===== src/rtl/sdram_frame_ctrl_pkg.sv =====
// rtl/sdram_frame_ctrl_pkg.sv - shared state encoding and constants for the SDRAM frame scheduler
package sdram_frame_ctrl_pkg;

    typedef enum logic [1:0] {
        IDLE   = 2'd0,
        WR_REQ = 2'd1,
        RD_REQ = 2'd2
    } state_t;

    typedef enum logic {
        GRANT_READ  = 1'b0,
        GRANT_WRITE = 1'b1
    } grant_t;

    localparam int BUF_BIT = 22;
    localparam int ROW_LSB = 9;
    localparam int ROW_W   = 13;

    localparam int DEF_BURST_LEN      = 512;
    localparam int DEF_ROWS_PER_FRAME = 128;
    localparam int DEF_FIFO_DEPTH     = 1024;
    localparam int DEF_ADDR_W         = 24;

endpackage


===== src/rtl/sdram_frame_ctrl_if.sv =====
// rtl/sdram_frame_ctrl_if.sv - burst request/ack bus between the frame scheduler and sdram_top
interface sdram_frame_ctrl_if #(
    parameter int ADDR_W = 24
) ();

    logic              wr_sdram_req;
    logic              wr_sdram_ack;
    logic [ADDR_W-1:0] wr_sdram_add;
    logic              rd_sdram_req;
    logic              rd_sdram_ack;
    logic [ADDR_W-1:0] rd_sdram_add;

    modport master (
        output wr_sdram_req,
        output wr_sdram_add,
        input  wr_sdram_ack,
        output rd_sdram_req,
        output rd_sdram_add,
        input  rd_sdram_ack
    );

    modport slave (
        input  wr_sdram_req,
        input  wr_sdram_add,
        output wr_sdram_ack,
        input  rd_sdram_req,
        input  rd_sdram_add,
        output rd_sdram_ack
    );

endinterface


===== src/rtl/sdram_frame_ctrl_sync_edge_det.sv =====
// rtl/sdram_frame_ctrl_sync_edge_det.sv - two-flop synchronizer with falling-edge pulse
module sdram_frame_ctrl_sync_edge_det (
    input  logic clk,
    input  logic rst_n,
    input  logic din,
    output logic fall_pulse
);

    logic sync_q1;
    logic sync_q2;
    logic prev_q;

    // Metastability filter followed by one history flop for edge detection
    always_ff @(posedge clk or negedge rst_n) begin
        if (!rst_n) begin
            sync_q1 <= 1'b0;
            sync_q2 <= 1'b0;
            prev_q  <= 1'b0;
        end else begin
            sync_q1 <= din;
            sync_q2 <= sync_q1;
            prev_q  <= sync_q2;
        end
    end

    assign fall_pulse = prev_q & ~sync_q2;

endmodule


===== src/rtl/sdram_frame_ctrl.sv =====
// rtl/sdram_frame_ctrl.sv - ping-pong frame store scheduler issuing row bursts to sdram_top
module sdram_frame_ctrl
    import sdram_frame_ctrl_pkg::*;
#(
    parameter int BURST_LEN      = DEF_BURST_LEN,
    parameter int ROWS_PER_FRAME = DEF_ROWS_PER_FRAME,   // at most 8192
    parameter int FIFO_DEPTH     = DEF_FIFO_DEPTH,
    parameter int ADDR_W         = DEF_ADDR_W
) (
    input  logic                clk,
    input  logic                rst_n,
    input  logic [10:0]         wr_fifo_used,
    input  logic [10:0]         rd_fifo_used,
    input  logic                vsync_i,
    sdram_frame_ctrl_if.master  sdram,
    output logic                frame_valid_o,
    output logic                wr_buf_o,
    output logic                rd_buf_o,
    output logic [15:0]         frame_cnt_o,
    output logic                drop_o
);

    localparam logic [10:0]      WR_THRESH   = 11'(BURST_LEN);
    localparam logic [10:0]      RD_THRESH   = 11'(FIFO_DEPTH - BURST_LEN);
    localparam logic [ROW_W-1:0] WR_ROW_LAST = ROW_W'(ROWS_PER_FRAME - 1);
    localparam logic [ROW_W:0]   RD_ROW_END  = (ROW_W+1)'(ROWS_PER_FRAME);

    state_t           state;
    state_t           state_nxt;
    grant_t           last_grant;
    logic [ROW_W-1:0] wr_row;
    logic [ROW_W:0]   rd_row;          // one extra bit so "all rows read" is representable
    logic             done_buf;
    logic             restart_pend;
    logic             drop_armed;      // last completion kept the buffer the reader ignored

    logic vsync_fall;
    logic wr_elig;
    logic rd_elig;
    logic grant_wr;
    logic grant_rd;
    logic do_restart;
    logic wr_done;
    logic rd_done;
    logic frame_done;
    logic keep_buf;

    function automatic logic [ADDR_W-1:0] burst_addr(input logic buf_sel, input logic [ROW_W-1:0] row);
        burst_addr                    = '0;
        burst_addr[BUF_BIT]           = buf_sel;
        burst_addr[ROW_LSB +: ROW_W]  = row;
    endfunction

    sdram_frame_ctrl_sync_edge_det u_vsync_det (
        .clk        (clk),
        .rst_n      (rst_n),
        .din        (vsync_i),
        .fall_pulse (vsync_fall)
    );

    assign wr_elig    = (wr_fifo_used >= WR_THRESH);
    assign rd_elig    = frame_valid_o && !restart_pend && (rd_row < RD_ROW_END) &&
                        (rd_fifo_used <= RD_THRESH);
    assign wr_done    = (state == WR_REQ) && sdram.wr_sdram_ack;
    assign rd_done    = (state == RD_REQ) && sdram.rd_sdram_ack;
    assign frame_done = wr_done && (wr_row == WR_ROW_LAST);
    // The other buffer is still owned by the reader, so the writer must reuse its own
    assign keep_buf   = frame_valid_o && ((~wr_buf_o) == rd_buf_o);

    // FSM state register
    always_ff @(posedge clk or negedge rst_n) begin
        if (!rst_n) begin
            state <= IDLE;
        end else begin
            state <= state_nxt;
        end
    end

    // Next state and grant arbitration; a pending restart takes a whole IDLE cycle
    always_comb begin
        state_nxt  = state;
        grant_wr   = 1'b0;
        grant_rd   = 1'b0;
        do_restart = 1'b0;
        case (state)
            IDLE: begin
                if (restart_pend) begin
                    do_restart = 1'b1;
                end else if (wr_elig && rd_elig) begin
                    if (last_grant == GRANT_READ) begin
                        grant_wr = 1'b1;
                    end else begin
                        grant_rd = 1'b1;
                    end
                end else if (wr_elig) begin
                    grant_wr = 1'b1;
                end else if (rd_elig) begin
                    grant_rd = 1'b1;
                end
                if (grant_wr) begin
                    state_nxt = WR_REQ;
                end else if (grant_rd) begin
                    state_nxt = RD_REQ;
                end
            end
            WR_REQ: begin
                if (sdram.wr_sdram_ack) begin
                    state_nxt = IDLE;
                end
            end
            RD_REQ: begin
                if (sdram.rd_sdram_ack) begin
                    state_nxt = IDLE;
                end
            end
            default: state_nxt = IDLE;
        endcase
    end

    // Requests, row counters, buffer ownership and frame bookkeeping
    always_ff @(posedge clk or negedge rst_n) begin
        if (!rst_n) begin
            sdram.wr_sdram_req <= 1'b0;
            sdram.wr_sdram_add <= '0;
            sdram.rd_sdram_req <= 1'b0;
            sdram.rd_sdram_add <= '0;
            frame_valid_o      <= 1'b0;
            wr_buf_o           <= 1'b0;
            rd_buf_o           <= 1'b0;
            frame_cnt_o        <= '0;
            drop_o             <= 1'b0;
            last_grant         <= GRANT_READ;
            wr_row             <= '0;
            rd_row             <= '0;
            done_buf           <= 1'b0;
            restart_pend       <= 1'b0;
            drop_armed         <= 1'b0;
        end else begin
            drop_o <= 1'b0;

            if (grant_wr) begin
                sdram.wr_sdram_req <= 1'b1;
                sdram.wr_sdram_add <= burst_addr(wr_buf_o, wr_row);
                last_grant         <= GRANT_WRITE;
            end
            if (grant_rd) begin
                sdram.rd_sdram_req <= 1'b1;
                sdram.rd_sdram_add <= burst_addr(rd_buf_o, rd_row[ROW_W-1:0]);
                last_grant         <= GRANT_READ;
            end

            if (wr_done) begin
                sdram.wr_sdram_req <= 1'b0;
                if (frame_done) begin
                    wr_row        <= '0;
                    done_buf      <= wr_buf_o;
                    frame_valid_o <= 1'b1;
                    frame_cnt_o   <= frame_cnt_o + 16'd1;
                    if (keep_buf) begin
                        drop_o     <= drop_armed;
                        drop_armed <= 1'b1;
                    end else begin
                        wr_buf_o   <= ~wr_buf_o;
                        drop_armed <= 1'b0;
                    end
                end else begin
                    wr_row <= wr_row + ROW_W'(1);
                end
            end

            if (rd_done) begin
                sdram.rd_sdram_req <= 1'b0;
                rd_row             <= rd_row + (ROW_W+1)'(1);
            end

            if (do_restart) begin
                rd_row       <= '0;
                rd_buf_o     <= done_buf;
                restart_pend <= 1'b0;
                drop_armed   <= 1'b0;
            end
            // Placed after the restart clear so an edge in the same cycle is not lost
            if (vsync_fall) begin
                restart_pend <= 1'b1;
            end
        end
    end

endmodule


===== src/flat_wrapper.sv =====
// flat-port wrapper written by rule: the top's interface ports become plain ports
module sdram_frame_ctrl_flat import sdram_frame_ctrl_pkg::*;
#(
    parameter int BURST_LEN      = DEF_BURST_LEN,
    parameter int ROWS_PER_FRAME = DEF_ROWS_PER_FRAME,                  
    parameter int FIFO_DEPTH     = DEF_FIFO_DEPTH,
    parameter int ADDR_W         = DEF_ADDR_W
)
  (clk, rst_n, wr_fifo_used, rd_fifo_used, vsync_i, frame_valid_o, wr_buf_o, rd_buf_o, frame_cnt_o, drop_o, sdram_wr_sdram_req, sdram_wr_sdram_add, sdram_wr_sdram_ack, sdram_rd_sdram_req, sdram_rd_sdram_add, sdram_rd_sdram_ack);
  sdram_frame_ctrl_if #(.ADDR_W(ADDR_W)) sdram_i ();
  input  logic clk;
  input  logic rst_n;
  input  logic [10:0] wr_fifo_used;
  input  logic [10:0] rd_fifo_used;
  input  logic vsync_i;
  output logic frame_valid_o;
  output logic wr_buf_o;
  output logic rd_buf_o;
  output logic [15:0] frame_cnt_o;
  output logic drop_o;
  output wire logic [$bits(sdram_i.wr_sdram_req)-1:0] sdram_wr_sdram_req;
  output wire logic [$bits(sdram_i.wr_sdram_add)-1:0] sdram_wr_sdram_add;
  input wire logic [$bits(sdram_i.wr_sdram_ack)-1:0] sdram_wr_sdram_ack;
  output wire logic [$bits(sdram_i.rd_sdram_req)-1:0] sdram_rd_sdram_req;
  output wire logic [$bits(sdram_i.rd_sdram_add)-1:0] sdram_rd_sdram_add;
  input wire logic [$bits(sdram_i.rd_sdram_ack)-1:0] sdram_rd_sdram_ack;
  assign sdram_wr_sdram_req = sdram_i.wr_sdram_req;
  assign sdram_wr_sdram_add = sdram_i.wr_sdram_add;
  assign sdram_i.wr_sdram_ack = sdram_wr_sdram_ack;
  assign sdram_rd_sdram_req = sdram_i.rd_sdram_req;
  assign sdram_rd_sdram_add = sdram_i.rd_sdram_add;
  assign sdram_i.rd_sdram_ack = sdram_rd_sdram_ack;
  sdram_frame_ctrl #(.BURST_LEN(BURST_LEN), .ROWS_PER_FRAME(ROWS_PER_FRAME), .FIFO_DEPTH(FIFO_DEPTH), .ADDR_W(ADDR_W)) u_core (.clk(clk), .rst_n(rst_n), .wr_fifo_used(wr_fifo_used), .rd_fifo_used(rd_fifo_used), .vsync_i(vsync_i), .sdram(sdram_i), .frame_valid_o(frame_valid_o), .wr_buf_o(wr_buf_o), .rd_buf_o(rd_buf_o), .frame_cnt_o(frame_cnt_o), .drop_o(drop_o));
endmodule

===== config.mk =====
export PLATFORM = asap7
export DESIGN_NAME = sdram_frame_ctrl_flat
export DESIGN_NICKNAME = d
export VERILOG_FILES = /design/src/rtl/sdram_frame_ctrl_pkg.sv /design/src/rtl/sdram_frame_ctrl_if.sv /design/src/rtl/sdram_frame_ctrl_sync_edge_det.sv /design/src/rtl/sdram_frame_ctrl.sv /design/src/flat_wrapper.sv
export SDC_FILE = /design/constraint.sdc
export NUM_CORES = 1
export LEC_CHECK = 0
export BUFFER_PORTS_ARGS = -buffer_cell BUFx2_ASAP7_75t_R
export CORE_ASPECT_RATIO = 0.8
export CORE_MARGIN = 1.2
export CORE_UTILIZATION = 59
export CORNER = WC
export DETAILED_ROUTE_END_ITERATION = 10
export PLACE_DENSITY = 0.84
export SLEW_MARGIN = 25
export SYNTH_ARGS = -nofsm -noshare
export SYNTH_HDL_FRONTEND = slang
export SYNTH_SLANG_ARGS = --single-unit

===== constraint.sdc =====
# times in ps, capacitances in fF
create_clock -name clk -period 1385 [get_ports clk]
set_input_delay 69.25 -clock clk [delete_from_list [all_inputs] [get_ports clk]]
set_output_delay 69.25 -clock clk [all_outputs]
set_load 5 [all_outputs]

===== asap7_excerpts/config.mk =====
# Some lines of asap7/config.mk
# The design's config.mk overrides what is set with ?=.
export DONT_USE_CELLS          = *x1p*_ASAP7* *xp*_ASAP7*
export DONT_USE_CELLS          += SDF* ICG*
export PLACE_DENSITY ?= 0.60
export MIN_ROUTING_LAYER       ?= M2
export MIN_CLK_ROUTING_LAYER   ?= M4
export MAX_ROUTING_LAYER       ?= M7

===== asap7_excerpts/tech.lef =====
# Some lines of asap7/lef/asap7_tech_1x_201209.lef
LAYER M2
  TYPE ROUTING ;
  DIRECTION HORIZONTAL ;
  WIDTH 0.018 ;
  PITCH 0.045 0.036 ;
END M2
LAYER M3
  TYPE ROUTING ;
  DIRECTION VERTICAL ;
  PITCH 0.036 ;
  WIDTH 0.018 ;
END M3
LAYER M4
  TYPE ROUTING ;
  DIRECTION HORIZONTAL ;
  PITCH 0.048 ;
  WIDTH 0.024 ;
END M4
LAYER M5
  TYPE ROUTING ;
  DIRECTION VERTICAL ;
  PITCH 0.048 ;
  WIDTH 0.024 ;
END M5
LAYER M6
  TYPE ROUTING ;
  DIRECTION HORIZONTAL ;
  PITCH 0.064 ;
  WIDTH 0.032 ;
END M6
LAYER M7
  TYPE ROUTING ;
  DIRECTION VERTICAL ;
  PITCH 0.064 ;
  WIDTH 0.032 ;
  TYPE ROUTING ;
  DIRECTION VERTICAL ;
END M7
# Some lines of asap7/lef/asap7sc7p5t_28_R_1x_220121a.lef
SITE asap7sc7p5t
  CLASS CORE ;
  SIZE 0.054 BY 0.270 ;
END asap7sc7p5t

===== asap7_excerpts/setRC.tcl =====
# Some lines of asap7/setRC.tcl
# Resistance in kohm and capacitance in fF, per um of wire. Final timing uses extracted values instead.
set_layer_rc -layer M2 -resistance 4.62311E-02 -capacitance 1.84542E-01
set_layer_rc -layer M3 -resistance 3.63251E-02 -capacitance 1.53955E-01
set_layer_rc -layer M4 -resistance 2.03083E-02 -capacitance 1.89434E-01
set_layer_rc -layer M5 -resistance 1.93005E-02 -capacitance 1.71593E-01
set_layer_rc -layer M6 -resistance 1.18619E-02 -capacitance 1.76146E-01
set_layer_rc -layer M7 -resistance 1.25311E-02 -capacitance 1.47030E-01
set_wire_rc -signal -resistance 3.23151E-02 -capacitance 1.73323E-01
set_wire_rc -clock -resistance 5.13971E-02 -capacitance 1.44549E-01

===== asap7_excerpts/cells.lib =====
/* An excerpt, not the whole library; the values are those that the flow read. It holds, for a
   selection of cell families, the type with the most instances after synthesis of the first run.
   Some cells of the worst setup path after synthesis of the first run are included. Some of that
   path's arcs have their delay table, with only the index points near the path's slews and loads.
   The other tables are samples, cut to their first index points. All files have the units and
   conditions of the first. Everything else is left out. */
/* asap7/lib/NLDM/asap7sc7p5t_AO_RVT_SS_nldm_211120.lib.gz */
library (asap7sc7p5t_AO_RVT_SS_nldm_211120) {
  delay_model : table_lookup;
  capacitive_load_unit (1,ff);
  leakage_power_unit : "1pW";
  time_unit : "1ps";
  voltage_unit : "1V";
  nom_temperature : 100;
  nom_voltage : 0.63;
  operating_conditions (PVT_0P63V_100C) {
    process : 1;
    temperature : 100;
    voltage : 0.63;
  }
  lu_table_template (delay_template_7x7_x1) {
    variable_1 : input_net_transition;
    variable_2 : total_output_net_capacitance;
  }
  cell (AOI21x1_ASAP7_75t_R) {
    area : 0.11664;
    pin (Y) {
      direction : output;
      function : "(!A1 * !B) + (!A2 * !B)";
      max_capacitance : 23.04;
      timing () {
        related_pin : "A2";
        timing_sense : negative_unate;
        timing_type : combinational;
        cell_rise (delay_template_7x7_x1) {
          index_1 ("20, 40, 80");
          index_2 ("0.36, 0.72, 1.44");
          values ( \
            "16.424, 18.8221, 23.4439", \
            "19.9613, 22.8421, 28.1972", \
            "24.6821, 28.2825, 34.9589" \
          );
        }
      }
    }
    pin (A1) {
      direction : input;
      capacitance : 1.02945;
      rise_capacitance : 1.02081;
      fall_capacitance : 1.02945;
    }
    pin (A2) {
      direction : input;
      capacitance : 0.885352;
      rise_capacitance : 0.885352;
      fall_capacitance : 0.883103;
    }
    pin (B) {
      direction : input;
      capacitance : 1.06635;
      rise_capacitance : 1.06635;
      fall_capacitance : 1.06424;
    }
  }
}
/* asap7/lib/NLDM/asap7sc7p5t_INVBUF_RVT_SS_nldm_220122.lib.gz */
library (asap7sc7p5t_INVBUF_RVT_SS_nldm_211120) {
  lu_table_template (delay_template_7x7_x1) {
    variable_1 : input_net_transition;
    variable_2 : total_output_net_capacitance;
  }
  cell (BUFx2_ASAP7_75t_R) {
    area : 0.0729;
    leakage_power () {
      value : 1885.9;
    }
    pin (Y) {
      direction : output;
      function : "A";
      max_capacitance : 92.16;
      timing () {
        related_pin : "A";
        timing_sense : positive_unate;
        timing_type : combinational;
        cell_rise (delay_template_7x7_x1) {
          index_1 ("10, 20, 40");
          index_2 ("1.44, 2.88, 5.76");
          values ( \
            "26.3042, 31.6256, 41.1868", \
            "29.897, 35.1704, 44.8399", \
            "36.702, 41.9959, 51.6744" \
          );
        }
      }
    }
    pin (A) {
      direction : input;
      capacitance : 0.5065;
      rise_capacitance : 0.5065;
      fall_capacitance : 0.506375;
    }
  }
  cell (INVx1_ASAP7_75t_R) {
    area : 0.04374;
    leakage_power () {
      value : 707.158;
    }
    pin (Y) {
      direction : output;
      function : "!A";
      max_capacitance : 46.08;
      timing () {
        related_pin : "A";
        timing_sense : negative_unate;
        timing_type : combinational;
        cell_rise (delay_template_7x7_x1) {
          index_1 ("40, 80");
          index_2 ("2.88, 5.76, 11.52");
          values ( \
            "36.9058, 55.3468, 92.0173", \
            "49.924, 70.5385, 107.323" \
          );
        }
      }
    }
    pin (A) {
      direction : input;
      capacitance : 0.578766;
      rise_capacitance : 0.578766;
      fall_capacitance : 0.578112;
    }
  }
}
/* asap7/lib/NLDM/asap7sc7p5t_SEQ_RVT_SS_nldm_220123.lib */
library (asap7sc7p5t_SEQ_RVT_SS_nldm_220123) {
  power_lut_template (passive_power_template_7x1) {
    variable_1 : input_transition_time;
  }
  cell (DFFASRHQNx1_ASAP7_75t_R) {
    area : 0.37908;
    leakage_power () {
      value : 4004.39;
    }
    pin (QN) {
      direction : output;
      function : "IQN";
      max_capacitance : 46.08;
    }
    pin (CLK) {
      direction : input;
      capacitance : 0.433982;
      rise_capacitance : 0.433982;
      fall_capacitance : 0.433396;
      internal_power () {
        when : "(!D * !RESETN * !SETN * !QN)";
        rise_power (passive_power_template_7x1) {
          index_1 ("5, 10, 20");
          values ( \
            "0.212268, 0.210696, 0.208206" \
          );
        }
      }
    }
    pin (D) {
      direction : input;
      capacitance : 0.527811;
      rise_capacitance : 0.527811;
      fall_capacitance : 0.521693;
    }
    pin (RESETN) {
      direction : input;
      capacitance : 0.704025;
      rise_capacitance : 0.704025;
      fall_capacitance : 0.701066;
    }
    pin (SETN) {
      direction : input;
      capacitance : 1.02641;
      rise_capacitance : 1.02641;
      fall_capacitance : 1.0259;
    }
    ff (IQN,IQNN) {
      clear : "!SETN";
      clocked_on : "CLK";
      next_state : "!D";
      preset : "!RESETN";
    }
  }
}
/* asap7/lib/NLDM/asap7sc7p5t_SIMPLE_RVT_SS_nldm_211120.lib.gz */
library (asap7sc7p5t_SIMPLE_RVT_SS_nldm_211120) {
  lu_table_template (delay_template_7x7_x1) {
    variable_1 : input_net_transition;
    variable_2 : total_output_net_capacitance;
  }
  cell (AND5x1_ASAP7_75t_R) {
    area : 0.11664;
    pin (Y) {
      direction : output;
      function : "(A * B * C * D * E)";
      max_capacitance : 368.64;
      timing () {
        related_pin : "A";
        timing_sense : positive_unate;
        timing_type : combinational;
        cell_rise (delay_template_7x7_x1) {
          index_1 ("80, 160");
          index_2 ("5.76, 11.52");
          values ( \
            "103.052, 140.857", \
            "117.388, 156.116" \
          );
        }
      }
    }
    pin (A) {
      direction : input;
      capacitance : 0.481024;
      rise_capacitance : 0.479277;
      fall_capacitance : 0.481024;
    }
    pin (B) {
      direction : input;
      capacitance : 0.433086;
      rise_capacitance : 0.433086;
      fall_capacitance : 0.423627;
    }
    pin (C) {
      direction : input;
      capacitance : 0.431762;
      rise_capacitance : 0.431762;
      fall_capacitance : 0.420615;
    }
    pin (D) {
      direction : input;
      capacitance : 0.431474;
      rise_capacitance : 0.431474;
      fall_capacitance : 0.420947;
    }
    pin (E) {
      direction : input;
      capacitance : 0.469494;
      rise_capacitance : 0.469494;
      fall_capacitance : 0.456673;
    }
  }
}

; ---- Word level (Yosys, flattened, before mapping)
; Cells that the tools add are included.
[word_totals]
ff_bits = 86
in_bits = 27
out_inout_bits = 70
word_cells = 94
[op_classes]
n_addsub = 3
n_lt_le_gt_ge = 3
n_eq_ne = 7
muxes = 37
bitwise = 4
reduce_logical = 21
[ops]
columns = op, count
row1 = 2-to-1 mux 1 bit, 29
row2 = 2-to-1 mux 14 bit, 2
row3 = adder 16 x 1 -> 16 bit (second input constant), 1
row4 = adder 14 x 1 -> 14 bit (second input constant), 1
row5 = < comparator 14 x 8 -> 1 bit (second input constant), 1
row6 = nonzero test 2 bit, 7
row7 = adder 13 x 1 -> 13 bit (second input constant), 1
row8 = == test 13 x 7 -> 1 bit (second input constant), 1
row9 = 2-to-1 mux 13 bit, 1
row10 = greater-or-equal comparator 11 x 10 -> 1 bit (second input constant), 1
row11 = <= comparator 11 x 10 -> 1 bit (second input constant), 1
row12 = logical AND 1 bit, 8
row13 = 2-to-1 mux 2 bit, 4
row14 = case mux 2 bit (3 select lines), 1
row15 = AND reduction 3 bit, 2
row16 = inequality test 2 bit (second input constant), 2
row17 = AND reduction 2 bit, 2
row18 = inequality test 3 x 1 -> 1 bit (second input constant), 1
row19 = NOT 1 bit, 3
row20 = == test 2 x 1 -> 1 bit (second input constant), 1
row21 = == test 2 bit (second input constant), 1
row22 = zero test 2 bit, 1
row23 = AND 1 bit, 1
row24 = == test 1 bit, 1
row25 = zero test 1 bit, 1

; ---- Longest topological paths before layout
; Gate-level depths: netlist of the first run.
[depth]
word_depth = 12
ltp_mapped = 8
ltp_nobuf = 5

; ---- By module
; Synthesis of the first run repeated with hierarchy kept, for this count alone.
[hier_totals]
cells_unflattened = 399
hier_area_um2 = 61.965
[modules_own_cells]
columns = mod, instances, cells_per_inst, area_per_inst_um2, seq_area_each_um2
row1 = sdram_frame_ctrl, 1, 392, 60.507, 31.464
row2 = sdram_frame_ctrl_sync_edge_det, 1, 7, 1.458, 1.137

; ---- Worst setup path before layout of the first run
; No wires, ideal clock.
[synth_path]
kind = reg-to-reg
from = reg u_core.frame_valid_o
to = reg u_core.sdram.wr_sdram_add[16] (netlist name)
setup_time_ps = 38.6
arrival_time_ps = 462.7
t_required_ps = 1346.4
setup_slack_ps = 883.7
path_stages_with_launch = 8
path_buffers = 2
synth_period_minus_slack_ps = 501.3
cell_sequence = DFFASRHQNx1 -> INVx1 -> AND5x1 -> AND4x1 -> BUFx2 -> NOR2x1 -> BUFx2 -> AOI21x1
[synth_between]
elab_chain_len = 8
[synth_rtl]
columns = item, line_no
row1 = from (decl), sdram_frame_ctrl.sv:16  ; output logic frame_valid_o,
row2 = from (signal assigned), sdram_frame_ctrl.sv:127  ; frame_valid_o <= 1'b0;
row3 = from (signal assigned), sdram_frame_ctrl.sv:157  ; frame_valid_o <= 1'b1;
row4 = logical AND 1 bit (3 in series), sdram_frame_ctrl.sv:62  ; assign rd_elig = frame_valid_o && !restart_pend && (rd_row < RD_ROW_END) &&
row5 = logical AND 1 bit, sdram_frame_ctrl.sv:89  ; end else if (wr_elig && rd_elig) begin
row6 = 2-to-1 mux 1 bit, sdram_frame_ctrl.sv:89
row7 = 2-to-1 mux 1 bit, sdram_frame_ctrl.sv:87  ; if (restart_pend) begin
row8 = 2-to-1 mux 1 bit (2 in series), sdram_frame_ctrl.sv:85  ; case (state)
; No other way between the ends. The select of a mux whose other input is x is not followed.
; A chain may end at the register's enable or synchronous reset.

; ---- Final worst setup path of the first run
[layout_path]
from = reg u_core.rd_row[7]
to = reg u_core.sdram.wr_sdram_add[17] (netlist name)
[layout_between]
elab_chain_len = 8
[layout_rtl]
columns = item, line_no
row1 = from (decl), sdram_frame_ctrl.sv:32  ; logic [ROW_W:0] rd_row; // one extra bit so "all rows read" is representable
row2 = from (signal assigned), sdram_frame_ctrl.sv:173  ; rd_row <= rd_row + (ROW_W+1)'(1);
row3 = < comparator 14 x 8 -> 1 bit, sdram_frame_ctrl.sv:62
row4 = logical AND 1 bit (2 in series), sdram_frame_ctrl.sv:62
row5 = logical AND 1 bit, sdram_frame_ctrl.sv:89
row6 = 2-to-1 mux 1 bit, sdram_frame_ctrl.sv:89
row7 = 2-to-1 mux 1 bit, sdram_frame_ctrl.sv:87
row8 = 2-to-1 mux 1 bit (2 in series), sdram_frame_ctrl.sv:85
; No other way between the ends. The select of a mux whose other input is x is not followed.

; ---- The excerpt's cells in the synthesized netlist of the first run
[synth_cells_by_type]
columns = cell_type, count, area_um2
row1 = DFFASRHQNx1, 86, 32.601
row2 = INVx1, 62, 2.712
row3 = BUFx2, 34, 2.479
row4 = AOI21x1, 22, 2.566
row5 = AND5x1, 1, 0.117
row6 = types not in the excerpt (26), 194, 20.951
row7 = total, 399, 61.426

; ---- Slew, load and delay along the worst setup path after synthesis of the first run
; No wires, ideal clock.
[synth_launch]
kind = reg-to-reg
launch_clock_arrival_ps = 0.0
[synth_arcs]
columns = cell_type, pins, edge_in_out, input_slew_ps, output_load_fF, arc_delay_ps
row1 = DFFASRHQNx1, CLK to QN, rise to fall, 0.0, 3.40, 105.8
row2 = INVx1, A to Y, fall to rise, 65.0, 5.48, 62.9
row3 = AND5x1, A to Y, rise to rise, 88.8, 1.58, 77.1
row4 = AND4x1, D to Y, rise to rise, 38.6, 0.51, 47.6
row5 = BUFx2, A to Y, rise to rise, 20.2, 4.42, 40.4
row6 = NOR2x1, A to Y, rise to fall, 37.1, 4.24, 41.4
row7 = BUFx2, A to Y, fall to fall, 55.3, 8.83, 64.7
row8 = AOI21x1, A2 to Y, fall to rise, 50.9, 0.53, 22.7
[synth_capture]
arrival_time_ps = 462.7
t_required_ps = 1346.4
setup_slack_ps = 883.7

==> impl_metrics.toml, run 1 <==
[status]
run_status = "finished, final reports clean"

[timing]
fin_ws_ps = 807
worstMarginPinSlew_ps = 225
max-slew-margin-rel_pct = 29.5
fin_tns_setup_ps = 0
fmax_ghz = 1.73
setup_repair_after_global_routing_missed_its_margin = "no"
setup_violations = 0
report.final.slew_viol_count = 0
finalHoldViolCount = 0
timing.clock.skew_ps = 7.17
post-route-period-util_pct = 41.8
period_needed_ps = 578
worst_hold_margin_ps = 9.95

[setup_path]
reg2reg_from = "u_core.rd_row[7]$_DFFE_PN0P_"
start_kind = "flip-flop"
worst-path-max-fanout = 17
critPathKind = "reg2reg"
setup.worst_path.end_class = "flip-flop"
r2r_end = "u_core.sdram.wr_sdram_add[17]$_DFFE_PN0P_"
reg2reg_depth = 6
cp_data_required_time_ps = 1447
critPathArrivalTime_ps = 640
worst-r2r-setup-slack_ps = 807

[synth]
mappedNetlistArea_um2 = 61.4
synth.yosys.warnings = 1
seq_area_frac_synth_pct = 53.1
synthDominantAreaCellType = "DFFASRHQNx1"
post_synth_inst_count = 399
flip_flop_and_latch_count_after_synthesis = 86
synth_largest_type_area_fraction_pct = 53.1
synth_area_per_cell_um2 = 0.154
synth.lib_cells_used.distinct = 31
synth.area.top_cells = "DFFASRHQNx1 (53%), INVx1 (4.4%), AOI21x1 (4.2%)"

[die]
fp.coreArea_um2 = 101
num_io_pins = 97
floorplan.initialDensity_pct = 60.8
die_area_um2 = 159
chipWidth_um = 13.8
die_outline_height_um = 11.5
rows = 33

[clock_network]
worst_skew_late_latency_ps = 94
cts-root-to-sink-buffers = 2
htree_num_levels = 3
cts_tree = "built"
post_cts.resized_instances = 0
cts-buffers-inserted = 9
ctsRootBufferMaster = "BUFx4"
postCtsSetupRepairBufs = 0
clock_sink_count = 86
worst_setup_hold_path_clk_slew_ps = 39

[pwr]
p_switching_uw = 70.9
total_leakage_power_nw = 692
power.sequential.fraction_pct = 43.4
internal_power_uw = 113
vdd.ir_drop.worst_v = 0.000882
power_density_nw_per_um2 = 2560
pwr-share-comb_pct = 37.2
switching_share_pct = 38.4
pwr-share-clk_pct = 19.4

[place]
post_place_setup_slack_ps = 811
globalplace.congestion = 0.554
post-place-cells = 602
numPortBuffers = 67
dpl.hpwl_um = 807

[routing]
wl_m2_um = 385
ant_nets = 0
finalWirelength_um = 1070
drt_iter0_drc = 93
dr_total_vias = 3937
post-route-drc-count = 0
detailroute.wirelength.m4_um = 115
dr_wl_m3_um = 520
detail_route.vias_per_cell = 6.34
dr.pass1.iters = 4
routedWlPerCell_um = 1.72

[cells_and_area]
layout.cells.most_common_list = "DFFASRHQNx1 (86), TIEHIx1 (86), BUFx2 (72)"
post_layout_nonfiller_instances = 621
flow.area_growth_from_synthesis_pct = 17.6
n_antenna_cell = 0
num-nets-final = 577
layout-drive-gt1-share_pct = 30.1

[worst_hold_path]
hold_start = "sdram_wr_sdram_ack"
hold_path_end = "u_core.state[0]$_DFFE_PN0P_"
hp_class = "in2reg"
timing.hold.worst_path_depth = 3

[global_routing]
grt_first_pass_wirelength_um = 1770
grt_max_degree = 62
globalRoute.totalOverflow = 0
grt_use_total_pct = 8.42
number_of_global_route_vias_before_repair = 3827

[run]
maxCapViolations = 0
[flip-flops by register name, indices dropped and copies added, names as in the netlist]
signal / flops
u_core.sdram.wr_sdram_req: 1
u_core.drop_armed: 1
u_core.done_buf: 1
u_core.sdram.wr_sdram_add: 14
u_core.last_grant: 1
u_core.drop_o: 1
u_core.state: 2
u_core.u_vsync_det.prev_q: 1
u_core.frame_cnt_o: 16
u_core.wr_buf_o: 1
u_core.sdram.rd_sdram_req: 1
u_core.rd_buf_o: 1
u_core.frame_valid_o: 1
u_core.rd_row: 14
u_core.wr_row: 13
u_core.u_vsync_det.sync_q2: 1
u_core.u_vsync_det.sync_q1: 1
u_core.restart_pend: 1
u_core.sdram.rd_sdram_add: 14
[worst max-delay path, stage by stage (launching register included)]
cell and delay (ps):
DFFASRHQNx1 123, AND2x2 43, AND5x1 70, AND4x1 131, NOR2x1 97, BUFx4f 60, AOI21x1 20
[layer usage]
layer | part of all wire (%) | vias to the layer above | track usage (%)
M7 | 0 | - | 0
M4 | 11 | 54 | 3.25
M6 | 0 | 0 | 0
M5 | 4.2 | 0 | 2.69
M2 | 36 | 2148 | 18.9
M1 | - | 1457 | -
M3 | 49 | 278 | 16.6
[repair_timing]
action / CTS / global route
hold buffers: 2 / 1
hold endpoints to repair: 1 / 1
endpoints found under the setup margin: 0 / 0
[area by class of cell]
cell class              count  area, um2
flip-flops and latches     86       32.6
fillers                   523       28.8
multi-input cells         212       23.1
repair buffers             73       5.47
tie cells                 106       4.64
inverters                  62       2.71
well taps                  66       1.92
clock buffers              14       1.65
clock inverters             2      0.146
[worst max path at each step]
stage                                                 from                                   endpoint  slack (ps)  cells past startpoint
final                         u_core.rd_row[7]$_DFFE_PN0P_  u_core.sdram.wr_sdram_add[17]$_DFFE_PN0P_         807                      6
after global routing          u_core.rd_row[7]$_DFFE_PN0P_  u_core.sdram.wr_sdram_add[17]$_DFFE_PN0P_         791                      6
after CTS                     u_core.rd_row[7]$_DFFE_PN0P_  u_core.sdram.wr_sdram_add[17]$_DFFE_PN0P_         807                      6
after detailed placement      u_core.rd_row[7]$_DFFE_PN0P_  u_core.sdram.wr_sdram_add[17]$_DFFE_PN0P_         811                      6
after global placement        u_core.rd_row[7]$_DFFE_PN0P_  u_core.sdram.wr_sdram_add[22]$_DFFE_PN0P_         785                      5
after floorplan           u_core.frame_valid_o$_DFFE_PN0P_  u_core.sdram.wr_sdram_add[16]$_DFFE_PN0P_         884                      7
[kinds of logic (layout without fill, tap and decap cells)]
| family | after synthesis | count (layout) | share of synthesized area (%) |
|---|---|---|---|
| compound gates | 63 | 63 | 11.7 |
| xor+xnor | 29 | 29 | 7.67 |
| buf+inv | 99 | 151 | 9.16 |
| flops | 86 | 86 | 53.1 |
| other cells | 2 | 106 | 0.142 |
| simple gates | 120 | 120 | 18.2 |
[synth_stat cells (all sizes together)]
master,n
BUF,37
TIELO,1
NAND3,1
TIEHI,1
OR4,16
XNOR2,20
AND3,11
OR2,6
OAI22,2
AOI22,1
OA21,20
XOR2,9
NOR3,2
AOI221,1
OAI21,10
OR3,27
AND2,23
NAND2,15
AO21,4
OA31,1
DFFASRHQN,86
INV,62
AND5,1
AOI21,22
NOR2,10
AND4,3
OA211,2
OR5,5
[power by group through the flow]
stage          clock network, mW  logic (mW)  registers, mW
2_1_floorplan                  0      0.0593         0.0772
3_3_place_gp                   0      0.0666         0.0810
3_5_place_dp                   0      0.0687         0.0817
4_1_cts                   0.0362      0.0689         0.0802
5_1_grt                   0.0381      0.0721         0.0813
6_report                  0.0358      0.0688         0.0802
[metrics by stage]
stage          cell area, um2  total power [mW]  utilization (%)
2_1_floorplan            66.0             0.136                -
3_3_place_gp             70.0             0.148             69.2
3_5_place_dp             70.2             0.150             69.5
4_1_cts                  72.2             0.185             71.4
5_1_grt                  72.2             0.191             71.5
6_report                 72.2             0.185             71.5
No activity file was read; power rests on OpenSTA's default activity.
==> inputs of run 2 (changes only) <==
--- a/config.mk
+++ b/config.mk
@@ -8,10 +8,10 @@
 export BUFFER_PORTS_ARGS = -buffer_cell BUFx2_ASAP7_75t_R
 export CORE_ASPECT_RATIO = 0.8
 export CORE_MARGIN = 1.2
-export CORE_UTILIZATION = 59
+export CORE_UTILIZATION = 56
 export CORNER = WC
 export DETAILED_ROUTE_END_ITERATION = 10
-export PLACE_DENSITY = 0.84
+export PLACE_DENSITY = 0.8
 export SLEW_MARGIN = 25
 export SYNTH_ARGS = -nofsm -noshare
 export SYNTH_HDL_FRONTEND = slang
==> constraint.sdc (replaced) <==
# times in ps, capacitances in fF
create_clock -name clk -period 602 [get_ports clk]
set_input_delay 30.1 -clock clk [delete_from_list [all_inputs] [get_ports clk]]
set_output_delay 30.1 -clock clk [all_outputs]
set_load 5 [all_outputs]
==> run 2 against run 1 <==
  * Total power up 140%
  * Combinational power grew 130%
  * Sequential cell count is the same
  * First-iteration DRC count rose by 23%
  * Critical path depth shrank 1
==> impl_metrics.toml, run 2 (same netlist as run 1, synthesis figures left out) <==
[setup_path]
cell_type_with_the_highest_occurrence_count_on_the_critical_path = "OR3x1"
critPathArrivalTime_ps = 592
critical-path-max-stage-delay_ps = 121
slowest_stage = "DFFASRHQNx1"
start_kind = "flip-flop"
critPathKind = "reg2reg"
worst-path-max-fanout = 10
cp_data_required_time_ps = 667
critical_path.cell_chain = "OR3x1 -> OR4x1 -> OR5x1 -> OR3x1 -> XNOR2x2"
setup.worst_path.end_class = "flip-flop"

[routing]
routedWlPerCell_um = 1.66
drt_iter0_drc = 114
dr_total_vias = 3995
uppermost_signal_routing_layer_after_detailed_routing = "M5"
dr.pass1.iters = 4
detail_route.vias_per_cell = 6.30
wl_m2_um = 363
post-route-drc-count = 0
detailroute.wirelength.m4_um = 131
dr_wl_m3_um = 518
ant_nets = 0
finalWirelength_um = 1050

[timing]
setup_violations = 0
fin_tns_setup_ps = 0
setup_repair_after_global_routing_missed_its_margin = "no"
post-route-period-util_pct = 87.5
period_needed_ps = 527
timing.clock.skew_ps = 6.73
max-slew-margin-rel_pct = 30.7
fmax_ghz = 1.90
report.final.slew_viol_count = 0
worstMarginPinSlew_ps = 222
finalHoldViolCount = 0

[run]
maxCapViolations = 0

[cells_and_area]
n_antenna_cell = 0
fillerInstances = 566
num-nets-final = 588
postLayoutCoreUtil_pct = 68.7
layout-drive-gt1-share_pct = 31.4
registers.top_by_ff_count = "u_core.frame_cnt_o"
layout.cells.most_common_list = "DFFASRHQNx1 (86), TIEHIx1 (86), BUFx2 (80)"
final_area_um2 = 73.6
flow.area_growth_from_synthesis_pct = 19.7
largest_register_ff_count = 16

[clock_network]
cts_hold_buffers = 11
post_cts.resized_instances = 0
worst_setup_hold_path_clk_slew_ps = 36
cts_tree = "built"
postCtsSetupRepairBufs = 0
clock_sink_count = 86
ctsRootBufferMaster = "BUFx4"
cts-buffers-inserted = 9
worst_skew_late_latency_ps = 94
cts-root-to-sink-buffers = 2
htree_num_levels = 3

[die]
floorplan.initialDensity_pct = 57.4
die_outline_height_um = 11.8
chipWidth_um = 14.1
fp.coreArea_um2 = 107
num_io_pins = 97
die_area_um2 = 166
rows = 34

[place]
dpl.hpwl_um = 783
globalplace.congestion = 0.543
placed_cell_area_um2 = 70.3
numPortBuffers = 67

[worst_hold_path]
hp_class = "in2reg"

[status]
run_status = "finished, final reports clean"

[pwr]
total_leakage_power_nw = 715
vdd.ir_drop.worst_v = 0.00235
power_density_nw_per_um2 = 6000

[global_routing]
globalRoute.totalOverflow = 0
grt_first_pass_wirelength_um = 1740
grt_use_total_pct = 8.10
grt_max_degree = 61
number_of_global_route_vias_before_repair = 3800
## run 2: cell count changes in the layout (fill, tap and decap cells not counted)
cell / delta
BUFx8: +2
BUFx10: +2
BUFx2: +8
INVx3: -2
BUFx3: +2
BUFx4f: -1
## run 2: where the power goes
group | internal (mW) | switching [mW]
clock network | 0.0558 | 0.0422
registers | 0.152 | 0.0301
logic | 0.0697 | 0.0905
total | 0.278 | 0.163
## run 2: cell type report
class	instances	area (um2)	share of cell area (%)
clock buffers	16	2.26	3.07
inverters	62	2.71	3.69
multi-input cells	212	23.1	31.4
flip-flops and latches	86	32.6	44.3
well taps	68	1.98	2.70
tie cells	106	4.64	6.30
repair buffers	84	6.25	8.50
## run 2: metal layers
metal,vias to the layer above,global-route usage [%]
M5,0,2.27
M6,0,0
M3,284,16.5
M4,57,3.76
M2,2175,17.3
M7,-,0
M1,1479,-
## run 2: worst paths after layout
| check | cells past startpoint | startpoint | to | slack [ps] |
|---|---|---|---|---|
| min reg2reg | 1 | u_core.u_vsync_det.sync_q1$_DFF_PN0_ | u_core.u_vsync_det.sync_q2$_DFF_PN0_ | 67 |
| max in group asynchronous | 4 | rst_n | u_core.sdram.rd_sdram_add[10]$_DFFE_PN0P_ | 404 |
| max | 5 | u_core.wr_row[3]$_DFFE_PN0P_ | u_core.frame_cnt_o[5]$_DFFE_PN0P_ | 75 |
| min in group asynchronous | 3 | rst_n | u_core.sdram.rd_sdram_add[17]$_DFFE_PN0P_ | 17 |
| min | 4 | vsync_i | u_core.u_vsync_det.sync_q1$_DFF_PN0_ | 12 |
| max reg2reg | 5 | u_core.wr_row[3]$_DFFE_PN0P_ | u_core.frame_cnt_o[5]$_DFFE_PN0P_ | 75 |
## run 2: critical path, delay by kind of cell (launching register included)
kind                      cells  cell delay (ps)
and+or+nand+nor               4              330
xor gates and xnor gates      1               44
DFF                           1              121
## run 2: per-stage QoR
stage          setup WS [ps]  hold WS (ps)  instances  power [mW]
3_3_place_gp            89.1          36.9        605       0.340
2_1_floorplan            101          1.85        503       0.313
3_5_place_dp            85.1          37.1        605       0.343
4_1_cts                 78.5          7.75        632       0.440
6_report                75.2          11.9        634       0.441
5_1_grt                 62.1          5.19        634       0.457
